### config.mk
export PLATFORM = ihp-sg13g2
export DESIGN_NAME = video_fetch_sched
export DESIGN_NICKNAME = d
export VERILOG_FILES = /design/src/rtl/video_map_pkg.sv /design/src/rtl/vid_capture_pipe.sv /design/src/rtl/video_fetch_sched.sv
export SDC_FILE = /design/constraint.sdc
export NUM_CORES = 1
export LEC_CHECK = 0
export BUFFER_PORTS_ARGS = -buffer_cell sg13g2_buf_2
export CORE_UTILIZATION = 40
export CTS_CLUSTER_SIZE = 7
export DETAILED_ROUTE_END_ITERATION = 8
export PLACE_DENSITY = 0.71
export SYNTH_ARGS = -nofsm -noshare
export SYNTH_HDL_FRONTEND = slang
export SYNTH_HIERARCHICAL = 1
export SYNTH_SLANG_ARGS = --single-unit
### constraint.sdc
create_clock -name clk -period 2.3 [get_ports clk]
set_clock_uncertainty 0.05 [all_clocks]
set_input_delay 0.46 -clock clk [delete_from_list [all_inputs] [get_ports clk]]
set_output_delay 0.46 -clock clk [all_outputs]
set_load 0.02 [all_outputs]
### src/rtl/video_map_pkg.sv
// Shared video memory map: fetch address table, default frame size and fetch FSM states.
// The DataMemory decode uses vid_addr_hit() so both sides share one table.
package video_map_pkg;

    localparam int VID_NUM_WORDS = 5;
    localparam int VID_TABLE_LEN = 5;

    localparam logic [31:0] VID_ADDR [VID_TABLE_LEN] = '{
        32'h0000_6000, 32'h0000_7000, 32'h0000_8000, 32'h0000_9000, 32'h0001_0000
    };

    typedef enum logic [1:0] {
        IDLE   = 2'd0,
        ISSUE  = 2'd1,
        DRAIN  = 2'd2,
        COMMIT = 2'd3
    } vid_state_e;

    // Out-of-table indices fall back to the first entry.
    function automatic logic [31:0] vid_addr(input int idx);
        logic [31:0] a;
        a = VID_ADDR[0];
        for (int k = 0; k < VID_TABLE_LEN; k++) begin
            if (k == idx) a = VID_ADDR[k];
        end
        return a;
    endfunction

    function automatic logic vid_addr_hit(input logic [31:0] addr);
        logic hit;
        hit = 1'b0;
        for (int k = 0; k < VID_TABLE_LEN; k++) begin
            if (addr == VID_ADDR[k]) hit = 1'b1;
        end
        return hit;
    endfunction

endpackage

### src/rtl/vid_capture_pipe.sv
// Delays the issue valid/index by the memory read latency so each staging word
// is written in the cycle its read data is on DataVideo.
module vid_capture_pipe #(
    parameter int READ_LAT = 1,
    parameter int IW       = 3
) (
    input  logic          clk,
    input  logic          reset,
    input  logic          in_valid,
    input  logic [IW-1:0] in_idx,
    output logic          cap_valid,
    output logic [IW-1:0] cap_idx
);

    logic [READ_LAT-1:0]         vld_d, vld_q;
    logic [READ_LAT-1:0][IW-1:0] idx_d, idx_q;

    always_comb begin
        vld_d    = vld_q;
        idx_d    = idx_q;
        vld_d[0] = in_valid;
        idx_d[0] = in_idx;
        for (int s = 1; s < READ_LAT; s++) begin
            vld_d[s] = vld_q[s-1];
            idx_d[s] = idx_q[s-1];
        end
    end

    // Clearing on reset drops any read still in flight.
    always_ff @(posedge clk) begin
        if (!reset) begin
            vld_q <= '0;
            idx_q <= '0;
        end else begin
            vld_q <= vld_d;
            idx_q <= idx_d;
        end
    end

    assign cap_valid = vld_q[READ_LAT-1];
    assign cap_idx   = idx_q[READ_LAT-1];

endmodule

### src/rtl/video_fetch_sched.sv
// Per-frame video fetch: on vblank_start reads NUM_WORDS words from the video port
// into staging, then commits them to snap_words atomically.
module video_fetch_sched
    import video_map_pkg::*;
#(
    parameter int NUM_WORDS = VID_NUM_WORDS,
    parameter int READ_LAT  = 1
) (
    input  logic                    clk,
    input  logic                    reset,
    input  logic                    vblank_start,
    input  logic                    clr_overrun,
    output logic [31:0]             addr_B,
    input  logic [31:0]             DataVideo,
    output logic [NUM_WORDS*32-1:0] snap_words,
    output logic                    snap_valid,
    output logic                    busy,
    output logic                    frame_done,
    output logic                    overrun
);

    localparam int IW = (NUM_WORDS > 1) ? $clog2(NUM_WORDS) : 1;
    localparam int DW = (READ_LAT > 1) ? $clog2(READ_LAT) : 1;
    localparam int SW = NUM_WORDS * 32;
    localparam logic [IW-1:0] LAST_IDX   = IW'(NUM_WORDS - 1);
    localparam logic [DW-1:0] DRAIN_LOAD = DW'(READ_LAT - 1);

    vid_state_e    state_d, state_q;
    logic [IW-1:0] idx_d, idx_q;
    logic [DW-1:0] drain_d, drain_q;
    logic [31:0]   addr_d, addr_q;
    logic [SW-1:0] stage_d, stage_q;
    logic [SW-1:0] snap_d, snap_q;
    logic          snap_valid_d, snap_valid_q;
    logic          busy_d, busy_q;
    logic          frame_done_d, frame_done_q;
    logic          overrun_d, overrun_q;
    logic          cap_valid;
    logic [IW-1:0] cap_idx;

    vid_capture_pipe #(.READ_LAT(READ_LAT), .IW(IW)) u_cap (
        .clk       (clk),
        .reset     (reset),
        .in_valid  (state_q == ISSUE),
        .in_idx    (idx_q),
        .cap_valid (cap_valid),
        .cap_idx   (cap_idx)
    );

    always_comb begin
        state_d      = state_q;
        idx_d        = idx_q;
        drain_d      = drain_q;
        stage_d      = stage_q;
        snap_d       = snap_q;
        snap_valid_d = snap_valid_q;
        frame_done_d = 1'b0;

        for (int k = 0; k < NUM_WORDS; k++) begin
            if (cap_valid && cap_idx == IW'(k)) stage_d[k*32 +: 32] = DataVideo;
        end

        case (state_q)
            IDLE: begin
                if (vblank_start) begin
                    state_d = ISSUE;
                    idx_d   = '0;
                end
            end
            ISSUE: begin
                if (idx_q == LAST_IDX) begin
                    state_d = DRAIN;
                    drain_d = DRAIN_LOAD;
                end else begin
                    idx_d = idx_q + IW'(1);
                end
            end
            DRAIN: begin
                if (drain_q == '0) state_d = COMMIT;
                else               drain_d = drain_q - DW'(1);
            end
            COMMIT: begin
                snap_d       = stage_q;
                snap_valid_d = 1'b1;
                frame_done_d = 1'b1;
                state_d      = IDLE;
                idx_d        = '0;
            end
            default: state_d = IDLE;
        endcase

        busy_d = (state_d != IDLE);
        addr_d = vid_addr(int'(idx_d));

        // Any vblank outside IDLE (COMMIT included) is dropped and flagged; set beats clear.
        if (vblank_start && state_q != IDLE) overrun_d = 1'b1;
        else if (clr_overrun)                overrun_d = 1'b0;
        else                                 overrun_d = overrun_q;
    end

    always_ff @(posedge clk) begin
        if (!reset) begin
            state_q      <= IDLE;
            idx_q        <= '0;
            drain_q      <= '0;
            addr_q       <= VID_ADDR[0];
            stage_q      <= '0;
            snap_q       <= '0;
            snap_valid_q <= 1'b0;
            busy_q       <= 1'b0;
            frame_done_q <= 1'b0;
            overrun_q    <= 1'b0;
        end else begin
            state_q      <= state_d;
            idx_q        <= idx_d;
            drain_q      <= drain_d;
            addr_q       <= addr_d;
            stage_q      <= stage_d;
            snap_q       <= snap_d;
            snap_valid_q <= snap_valid_d;
            busy_q       <= busy_d;
            frame_done_q <= frame_done_d;
            overrun_q    <= overrun_d;
        end
    end

    assign addr_B     = addr_q;
    assign snap_words = snap_q;
    assign snap_valid = snap_valid_q;
    assign busy       = busy_q;
    assign frame_done = frame_done_q;
    assign overrun    = overrun_q;

endmodule

==> impl_metrics.yaml, run 1 <==
sta:
  rsz0062_at_grt: "no"
  timing.slew.headroom_pct: 77.34
  final-setup-viol-count: 0
  slew_viol_final: 0
  drv_fanout: 0
  fin_tns_setup_ns: 0
  worst_pin_slew_ns: 0.5681
  period_needed_ns: 1.678
  fmax_ghz: 0.5958
  post-route-period-util_pct: 72.98
  hold_viol: 0
setup_path:
  r2r_cells: 7
  crit_start: "state_q[0]"
  r2r_end: "snap_words[48]"
  crit_fanout: 8
  endpoint: "snap_words[48]"
  critPathCaptureType: "register"
  arrival_ns: 1.84
  cp.required_ns: 2.47
  path_class: "reg2reg"
  r2r_slack_ns: 0.62
  start_kind: "register"
  rr_startpoint: "state_q[0]"
cts:
  cts_setup_buffers: 0
  cts_root_buffer: "buf_8"
  clkLatencyLatePin_ns: 0.34
  cts.sinks: 337
  hold_buffers: 0
  ctsResizeCount: 0
  clk_pin_slew_ns: 0.03
  cts_tree: "built"
  cts_htree_levels: 3
  numCtsBuffers: 58
  clockBufferDepth: 3
routing:
  dr_wl_metal3_mm: 27.81
  drc: 0
  wire_per_inst_um: 28.43
  route.metal4.wl_mm: 1.887
  avgViaCountPerCell: 5.526
  initialDrtViolationCount: 845
  drt.antenna.violating_nets: 0
  via_count: 11910
  wl_metal2_mm: 31.60
  drt_wl_total_mm: 61.31
  firstDrtPassIters: 5
synthesis:
  synth.distinct_cells: 26
  syn_avg_cell_area_um2: 18.02
  synth.most_common_cell: "dfrbpq_1"
  syn_inst: 1495
  ys.flop_type: "dfrbpq_1"
  yosysTopAreaCellShare_pct: 61.27
  ys.warnings.count: 4
  yosysTopAreaCell: "dfrbpq_1"
  yosysSeqAreaShare_pct: 61.27
  syn-cell-area_mm2: 0.02694
  synthTopCellsByCount: "dfrbpq_1, nand2_1, a21oi_1"
  ys_seq_elements: 337
  synthTopCellsByArea: "dfrbpq_1, a21oi_1, nand2_1"
run:
  maxCapViolCount: 0
die:
  num_io_pins: 232
  dieWidth_um: 294.5
  row_count: 68
  dieArea_mm2: 0.08675
  core_region_area_mm2: 0.06662
  start_util_pct: 40.44
  dieHeight_um: 294.5
  taps: 0
finish:
  fin_cells: 2156
  drive_gt1_share_pct: 12.89
  antenna_cells: 0
  area_growth_pct: 27.02
  regArea_mm2: 0.01651
  nets: 2185
  n_fill_cell: 3708
  multi_input_area_mm2: 0.008969
power:
  powerDensity_mw_per_mm2: 411.8
  p_leak_nw: 2216
  max-vdd-ir-drop_uv: 8826
global_route:
  grt-ovfl-total: 0
  grt_first_pass_wirelength_mm: 90.74
  antenna_found_initial: 0
  grt_max_degree: 9
  grt_pass1_vias: 12350
  grt_usage_pct: 9.134
placed_design:
  dp_hpwl_mm: 47.19
  gp_congestion: 0.5362
  place.port_buffers: 204
  post-place-cells: 2089
status:
  status: "complete, no violations"
hold_path:
  holdCritPathClass: "reg2reg"
==> power by group <==
part	total (mW)	switching (mW)	internal, mW
logic	0.387	0.308	0.0792
registers	8.00	0.0148	7.99
clock network	5.71	1.85	3.86
total	14.1	2.17	11.9
==> worst min path at each step <==
stage                startpoint               end  slack, ns  cells after the start
floorplan              idx_q[1]  u_cap/cap_idx[1]       0.20                      1
global placement    stage_q[95]    snap_words[95]       0.23                      2
detailed placement  stage_q[92]    snap_words[92]       0.23                      2
CTS                 clr_overrun           overrun       0.24                      3
global route        clr_overrun           overrun       0.25                      3
finish              stage_q[92]    snap_words[92]       0.24                      2
==> per-layer routing <==
metal / part of all wire, % / vias to the layer above / GRT usage, %
Metal2: 52 / 5407 / 21.78
Metal3: 45 / 281 / 15.05
Metal4: 3.1 / 2 / 0.3399
Metal1: - / 6223 / -
Metal5: 0.011 / - / 0
==> worst max-delay path: stages, from the launching register on <==
cell and delay, ns:
dfrbpq_1 0.17, buf_1 0.15, nand2_1 0.50, buf_4 0.23, buf_2 0.13, buf_1 0.15
nand2_1 0.09, a21oi_1 0.08
==> placed cells by master (no fill, tap or decap), drive strengths merged <==
cell | netlist | layout
a21oi | 264 | 264
mux2 | 64 | 64
a22oi | 2 | 2
nor2 | 6 | 6
and2 | 103 | 103
or2 | 2 | 2
dfrbpq | 337 | 337
tielo | 1 | 27
nand2 | 327 | 327
nand2b | 5 | 5
or4 | 2 | 2
nor3 | 4 | 4
inv | 6 | 7
a221oi | 1 | 1
o21ai | 99 | 99
a21o | 1 | 1
xor2 | 1 | 1
buf | 162 | 461
nand3 | 99 | 99
nor2b | 6 | 6
tiehi | 2 | 337
nand4 | 1 | 1
==> cell families after synthesis <==
logic type	Yosys count	share of synthesized area, %
other cells	3	0.08081
xor+xnor	1	0.05387
buf+inv	168	5.360
mux	64	4.310
compound gates	367	12.40
simple gates	555	16.52
flops	337	61.27
==> flip-flops by register name (all words and copies together) (netlist names) <==
| name | cells |
|---|---|
| addr_B | 4 |
| busy | 1 |
| frame_done | 1 |
| idx_q | 3 |
| overrun | 1 |
| snap_valid | 1 |
| snap_words | 160 |
| stage_q | 160 |
| state_q | 2 |
| u_cap/cap_idx | 3 |
| u_cap/cap_valid | 1 |
==> stage by stage <==
| stage | setup slack [ns] | utilization (%) | hold WS, ns | cell area [um^2] | total power, mW |
|---|---|---|---|---|---|
| detailed placement | 0.6471 | 47.16 | 0.2348 | 31420 | 8.438 |
| CTS | 0.6007 | 51.37 | 0.2363 | 34230 | 14.11 |
| global route | 0.4834 | 51.37 | 0.2466 | 34230 | 14.38 |
| global placement | 0.6674 | 47.16 | 0.2334 | 31420 | 8.432 |
| floorplan | 1.160 | - | 0.2022 | 29560 | 8.299 |
| finish | 0.6216 | 51.37 | 0.2415 | 34230 | 14.09 |
==> area by class of cell <==
class / instances / area share, %
Clock buffer: 66 / 8.175
Timing Repair Buffer: 395 / 9.553
Multi-Input combinational cell: 987 / 26.20
Tie cell: 364 / 7.719
Sequential cell: 337 / 48.24
Clock inverter: 1 / 0.01590
Inverter: 6 / 0.09542
Power figures use the tool's default switching activity.
==> inputs of run 2 (changes only) <==
Settings changed: PLACE_DENSITY 0.71 to 0.73.
Clock period 2.3 ns to 1.4 ns, I/O delays scaled along.
==> run 2 against run 1 <==
Net effect:
- register-to-register slack worse by 0.49 ns
- utilization is 0.55 points higher
- fmax increased by 32%
- first-iteration DRC count is 23% lower
- clock power up 64%
- critical path type unchanged
==> impl_metrics.yaml, run 2 (same netlist as run 1, synthesis figures left out) <==
cts:
  ctsResizeCount: 0
  cts_tree: "built"
  hold_buffers: 0
  cts_htree_levels: 3
  cts_root_buffer: "buf_8"
  numCtsBuffers: 58
  cts_setup_buffers: 0
  clk_pin_slew_ns: 0.03
  clockBufferDepth: 3
  cts.sinks: 337
  clkLatencyLatePin_ns: 0.35
routing:
  avgViaCountPerCell: 5.586
  wire_per_inst_um: 28.57
  drt_wl_total_mm: 62.28
  drt.antenna.violating_nets: 0
  via_count: 12180
  route.metal4.wl_mm: 2.629
  dr_wl_metal3_mm: 27.87
  firstDrtPassIters: 5
  drc: 0
  wl_metal2_mm: 31.71
  initialDrtViolationCount: 647
sta:
  final-setup-viol-count: 0
  timing.slew.headroom_pct: 86.78
  drv_fanout: 0
  period_needed_ns: 1.270
  post-route-period-util_pct: 90.72
  layout_setup_ws_ns: 0.1299
  worst_pin_slew_ns: 0.3315
  slew_viol_final: 0
  rsz0062_at_grt: "no"
  hold_viol: 0
  fmax_ghz: 0.7873
  fin_tns_setup_ns: 0
finish:
  antenna_cells: 0
  final_cell_mix: "dfrbpq_1, tiehi, nand2_1, a21oi_1, buf_2"
  multi_input_area_mm2: 0.008969
  regArea_mm2: 0.01651
  nets: 2209
  n_fill_cell: 3705
  fin_cells: 2180
  drive_gt1_share_pct: 14.54
  design_area_mm2: 0.03459
  area_growth_pct: 28.39
setup_path:
  r2r_end: "stage_q[56]"
  rr_startpoint: "u_cap/cap_valid"
  r2r_cells: 6
  crit_fanout: 8
  r2r_slack_ns: 0.13
  path_class: "reg2reg"
  arrival_ns: 1.44
  cp.required_ns: 1.57
  start_kind: "register"
  critPathCaptureType: "register"
global_route:
  grt_usage_pct: 9.284
  grt_first_pass_wirelength_mm: 92.46
  grt_max_degree: 9
  antenna_found_initial: 0
  grt-ovfl-total: 0
  grt_pass1_vias: 12550
die:
  core_region_area_mm2: 0.06662
  taps: 0
  dieHeight_um: 294.5
  num_io_pins: 232
  row_count: 68
  dieArea_mm2: 0.08675
  dieWidth_um: 294.5
  start_util_pct: 40.44
hold_path:
  min_to: "overrun"
  holdCritPathClass: "in2reg"
  worstHoldPathCells: 3
  min-delay-start: "clr_overrun"
placed_design:
  placed_area_mm2: 0.03179
  place.port_buffers: 204
  gp_congestion: 0.5194
  place_ws_ns: 0.1385
  post-place-cells: 2113
  dp_hpwl_mm: 48.28
power:
  p_leak_nw: 2196
  max-vdd-ir-drop_uv: 12330
  powerDensity_mw_per_mm2: 670.0
run:
  maxCapViolCount: 0
status:
  status: "complete, no violations"
run 2: changes by cell type in the layout (fill, tap and decap cells not counted), sizes merged:
| cell | change |
|---|---|
| buf | +24 |
run 2: per-layer routing:
layer / track usage, % / up-vias / share of wire, %
Metal1: - / 6261 / -
Metal5: 0 / - / 0.12
Metal2: 22.28 / 5573 / 51
Metal3: 15.11 / 338 / 45
Metal4: 0.4433 / 6 / 4.2
run 2: worst max path at each step:
stage | to | slack (ns) | cells past startpoint | startpoint
final | stage_q[56] | 0.13 | 6 | u_cap/cap_valid
after global routing | stage_q[49] | 0.04 | 6 | u_cap/cap_valid
after CTS | stage_q[46] | 0.14 | 6 | u_cap/cap_valid
after detailed placement | stage_q[35] | 0.14 | 7 | reset
after global placement | stage_q[49] | 0.19 | 6 | u_cap/cap_valid
after floorplan | stage_q[65] | 0.42 | 4 | u_cap/cap_idx[2]
run 2: report_power, final:
group          internal (mW)  switching (mW)
logic                  0.151           0.511
registers               13.1          0.0242
clock network           6.34            3.03
total                   19.6            3.57
run 2: cell type report:
cell class	instances	share of cell area [%]
Multi-Input combinational cell	987	25.93
Inverter	6	0.09441
Tie cell	364	7.637
Sequential cell	337	47.72
Timing Repair Buffer	419	10.52
Clock buffer	66	8.088
Clock inverter	1	0.01573
run 2: worst max-delay path: stages (launching register included):
cell      delay (ns)
dfrbpq_1        0.20
nor2b_1         0.13
buf_1           0.15
buf_1           0.19
buf_1           0.21
nand3_1         0.13
a21oi_1         0.09
run 2: per-stage QoR:
| stage | util (%) | total power [mW] | hold WS [ns] |
|---|---|---|---|
| floorplan | - | 13.63 | 0.2022 |
| global placement | 47.69 | 13.88 | 0.2305 |
| detailed placement | 47.72 | 13.89 | 0.2355 |
| CTS | 51.92 | 23.21 | 0.05559 |
| global route | 51.92 | 23.67 | 0.05620 |
| finish | 51.92 | 23.18 | 0.08916 |
==> inputs of run 3 (changes only) <==
==> constraint.sdc (replaced) <==
create_clock -name clk -period 1.4 [get_ports clk]
set_clock_uncertainty 0.05 [all_clocks]
set_input_delay 0.07 -clock clk [delete_from_list [all_inputs] [get_ports clk]]
set_output_delay 0.07 -clock clk [all_outputs]
set_load 0.02 [all_outputs]
==> run 3 against run 2 <==
Net effect:
- die area unchanged
- sequential power about the same
- fmax decreased by 2.7%
- cell count increased by 1.8%
- wire length increased by 1.9%
- critical endpoint is now stage_q[40]
- utilization increased by 0.91 points
- sequential cell count unchanged
- largest power group unchanged
- sequential share of layout area decreased by 0.82 points
- global-route usage increased by 0.21 points
- highest routed layer is now Metal4
==> impl_metrics.yaml, run 3 (same netlist as run 1, synthesis figures left out) <==
status:
  status: "complete, no violations"
cts:
  clk_pin_slew_ns: 0.03
  clkLatencyLatePin_ns: 0.34
  cts_root_buffer: "buf_8"
  clockBufferDepth: 3
  numCtsBuffers: 58
  cts.sinks: 337
  cts_tree: "built"
  cts_htree_levels: 3
routing:
  firstDrtPassIters: 5
  dr_wl_metal3_mm: 27.34
  drt.antenna.violating_nets: 0
  route.metal4.wl_mm: 2.663
  drt_wl_total_mm: 63.48
  via_count: 12260
  avgViaCountPerCell: 5.524
  initialDrtViolationCount: 783
  wl_metal2_mm: 33.48
  wire_per_inst_um: 28.61
  drc: 0
setup_path:
  cp.required_ns: 1.57
  endpoint: "stage_q[40]"
  r2r_slack_ns: 0.09
  cp_slowest_cell: "buf_1"
  cp_cell_sequence: "nor2b_1 -> buf_1 -> buf_1 -> buf_1 -> nand3_1 -> a21oi_1"
  arrival_ns: 1.47
  r2r_cells: 6
  rr_startpoint: "u_cap/cap_valid"
  critPathCaptureType: "register"
  cp_common_cell: "buf_1"
  path_class: "reg2reg"
  start_kind: "register"
  max_stage_delay_ns: 0.21
  r2r_end: "stage_q[40]"
  crit_fanout: 8
  crit_start: "u_cap/cap_valid"
run:
  maxCapViolCount: 0
global_route:
  antenna_found_initial: 0
  grt-ovfl-total: 0
  grt_usage_pct: 9.490
  grtUsagemetal2_pct: 23.57
  grt.busiest_layer: "Metal2"
  grt_pass1_vias: 12730
  grtUsagemetal3_pct: 14.80
  grt_max_degree: 9
  grt_first_pass_wirelength_mm: 94.66
  metal4_usage_pct: 0.4630
placed_design:
  dp_hpwl_mm: 48.78
  place_ws_ns: 0.1007
  gp_congestion: 0.5206
  place.port_buffers: 204
  placed_area_mm2: 0.03182
finish:
  area_growth_pct: 30.63
  nets: 2248
  n_fill_cell: 3678
  antenna_cells: 0
  design_area_mm2: 0.03520
  final_cell_mix: "dfrbpq_1, tiehi, nand2_1, a21oi_1, buf_2"
  utilization_pct: 52.83
  drive_gt1_share_pct: 13.74
sta:
  layout_setup_ws_ns: 0.09458
  period_needed_ns: 1.305
  fin_tns_setup_ns: 0
  timing.slew.headroom_pct: 88.88
  drv_fanout: 0
  hold_viol: 0
  final-setup-viol-count: 0
  fmax_ghz: 0.7660
  rsz0062_at_grt: "no"
  slew_viol_final: 0
  worst_pin_slew_ns: 0.2789
  post-route-period-util_pct: 93.24
  holdWs_ns: 0.03578
hold_path:
  holdCritPathClass: "in2reg"
die:
  core_region_area_mm2: 0.06662
  dieArea_mm2: 0.08675
  num_io_pins: 232
  start_util_pct: 40.44
  taps: 0
  row_count: 68
  dieHeight_um: 294.5
  dieWidth_um: 294.5
power:
  p_leak_nw: 2171
  max-vdd-ir-drop_uv: 8413
  powerDensity_mw_per_mm2: 659.7
## run 3: worst max-delay path: cells and delay by family (launching register included)
kind	cells	cell delay (ns)
buffers and inverters	3	0.59
AND/OR/NAND/NOR	2	0.27
flip-flops	1	0.20
AO/OA/AOI/OAI	1	0.08
## run 3: repair_timing
action | in CTS | in global routing
setup buffers | 0 | 0
endpoints found under the setup margin | 0 | 4
hold buffers | 35 | 0
resized for setup | 0 | 2
hold endpoints to repair | 99 | 0
## run 3: worst min path at each step
| stage | startpoint | cells past startpoint | slack [ns] | to |
|---|---|---|---|---|
| after floorplan | reset | 1 | 0.11 | u_cap/cap_idx[0] |
| after global placement | clr_overrun | 3 | 0.23 | overrun |
| after detailed placement | clr_overrun | 3 | 0.23 | overrun |
| after CTS | reset | 3 | 0.03 | stage_q[66] |
| after global routing | reset | 3 | 0.02 | stage_q[66] |
| final | reset | 3 | 0.04 | stage_q[66] |
## run 3: through the flow
stage | cells | power, mW
after floorplan | 1856 | 13.63
after global placement | 2115 | 13.88
after detailed placement | 2117 | 13.89
after CTS | 2219 | 23.25
after global routing | 2219 | 23.75
final | 2219 | 23.22
## run 3: metal layers
metal   vias up  share of wire (%)
Metal3      324                 43
Metal2     5588                 53
Metal5        -                  0
Metal4        0                4.2
Metal1     6345                  -
## run 3: area by class of cell
class / instances / area, um^2 / share of cell area, %
tie: 364 / 2642 / 7.506
clock buffer: 66 / 2798 / 7.949
multi-input combinational: 987 / 8972 / 25.49
inverter: 6 / 32.66 / 0.09279
clock inverter: 1 / 5.443 / 0.01546
sequential: 337 / 16510 / 46.90
timing repair buffer: 458 / 4238 / 12.04
## run 3: report_power, final
| group | switching, mW | internal, mW | total (mW) |
|---|---|---|---|
| clock network | 3.01 | 6.34 | 9.35 |
| logic | 0.523 | 0.203 | 0.726 |
| registers | 0.0271 | 13.1 | 13.1 |
| total | 3.56 | 19.7 | 23.2 |
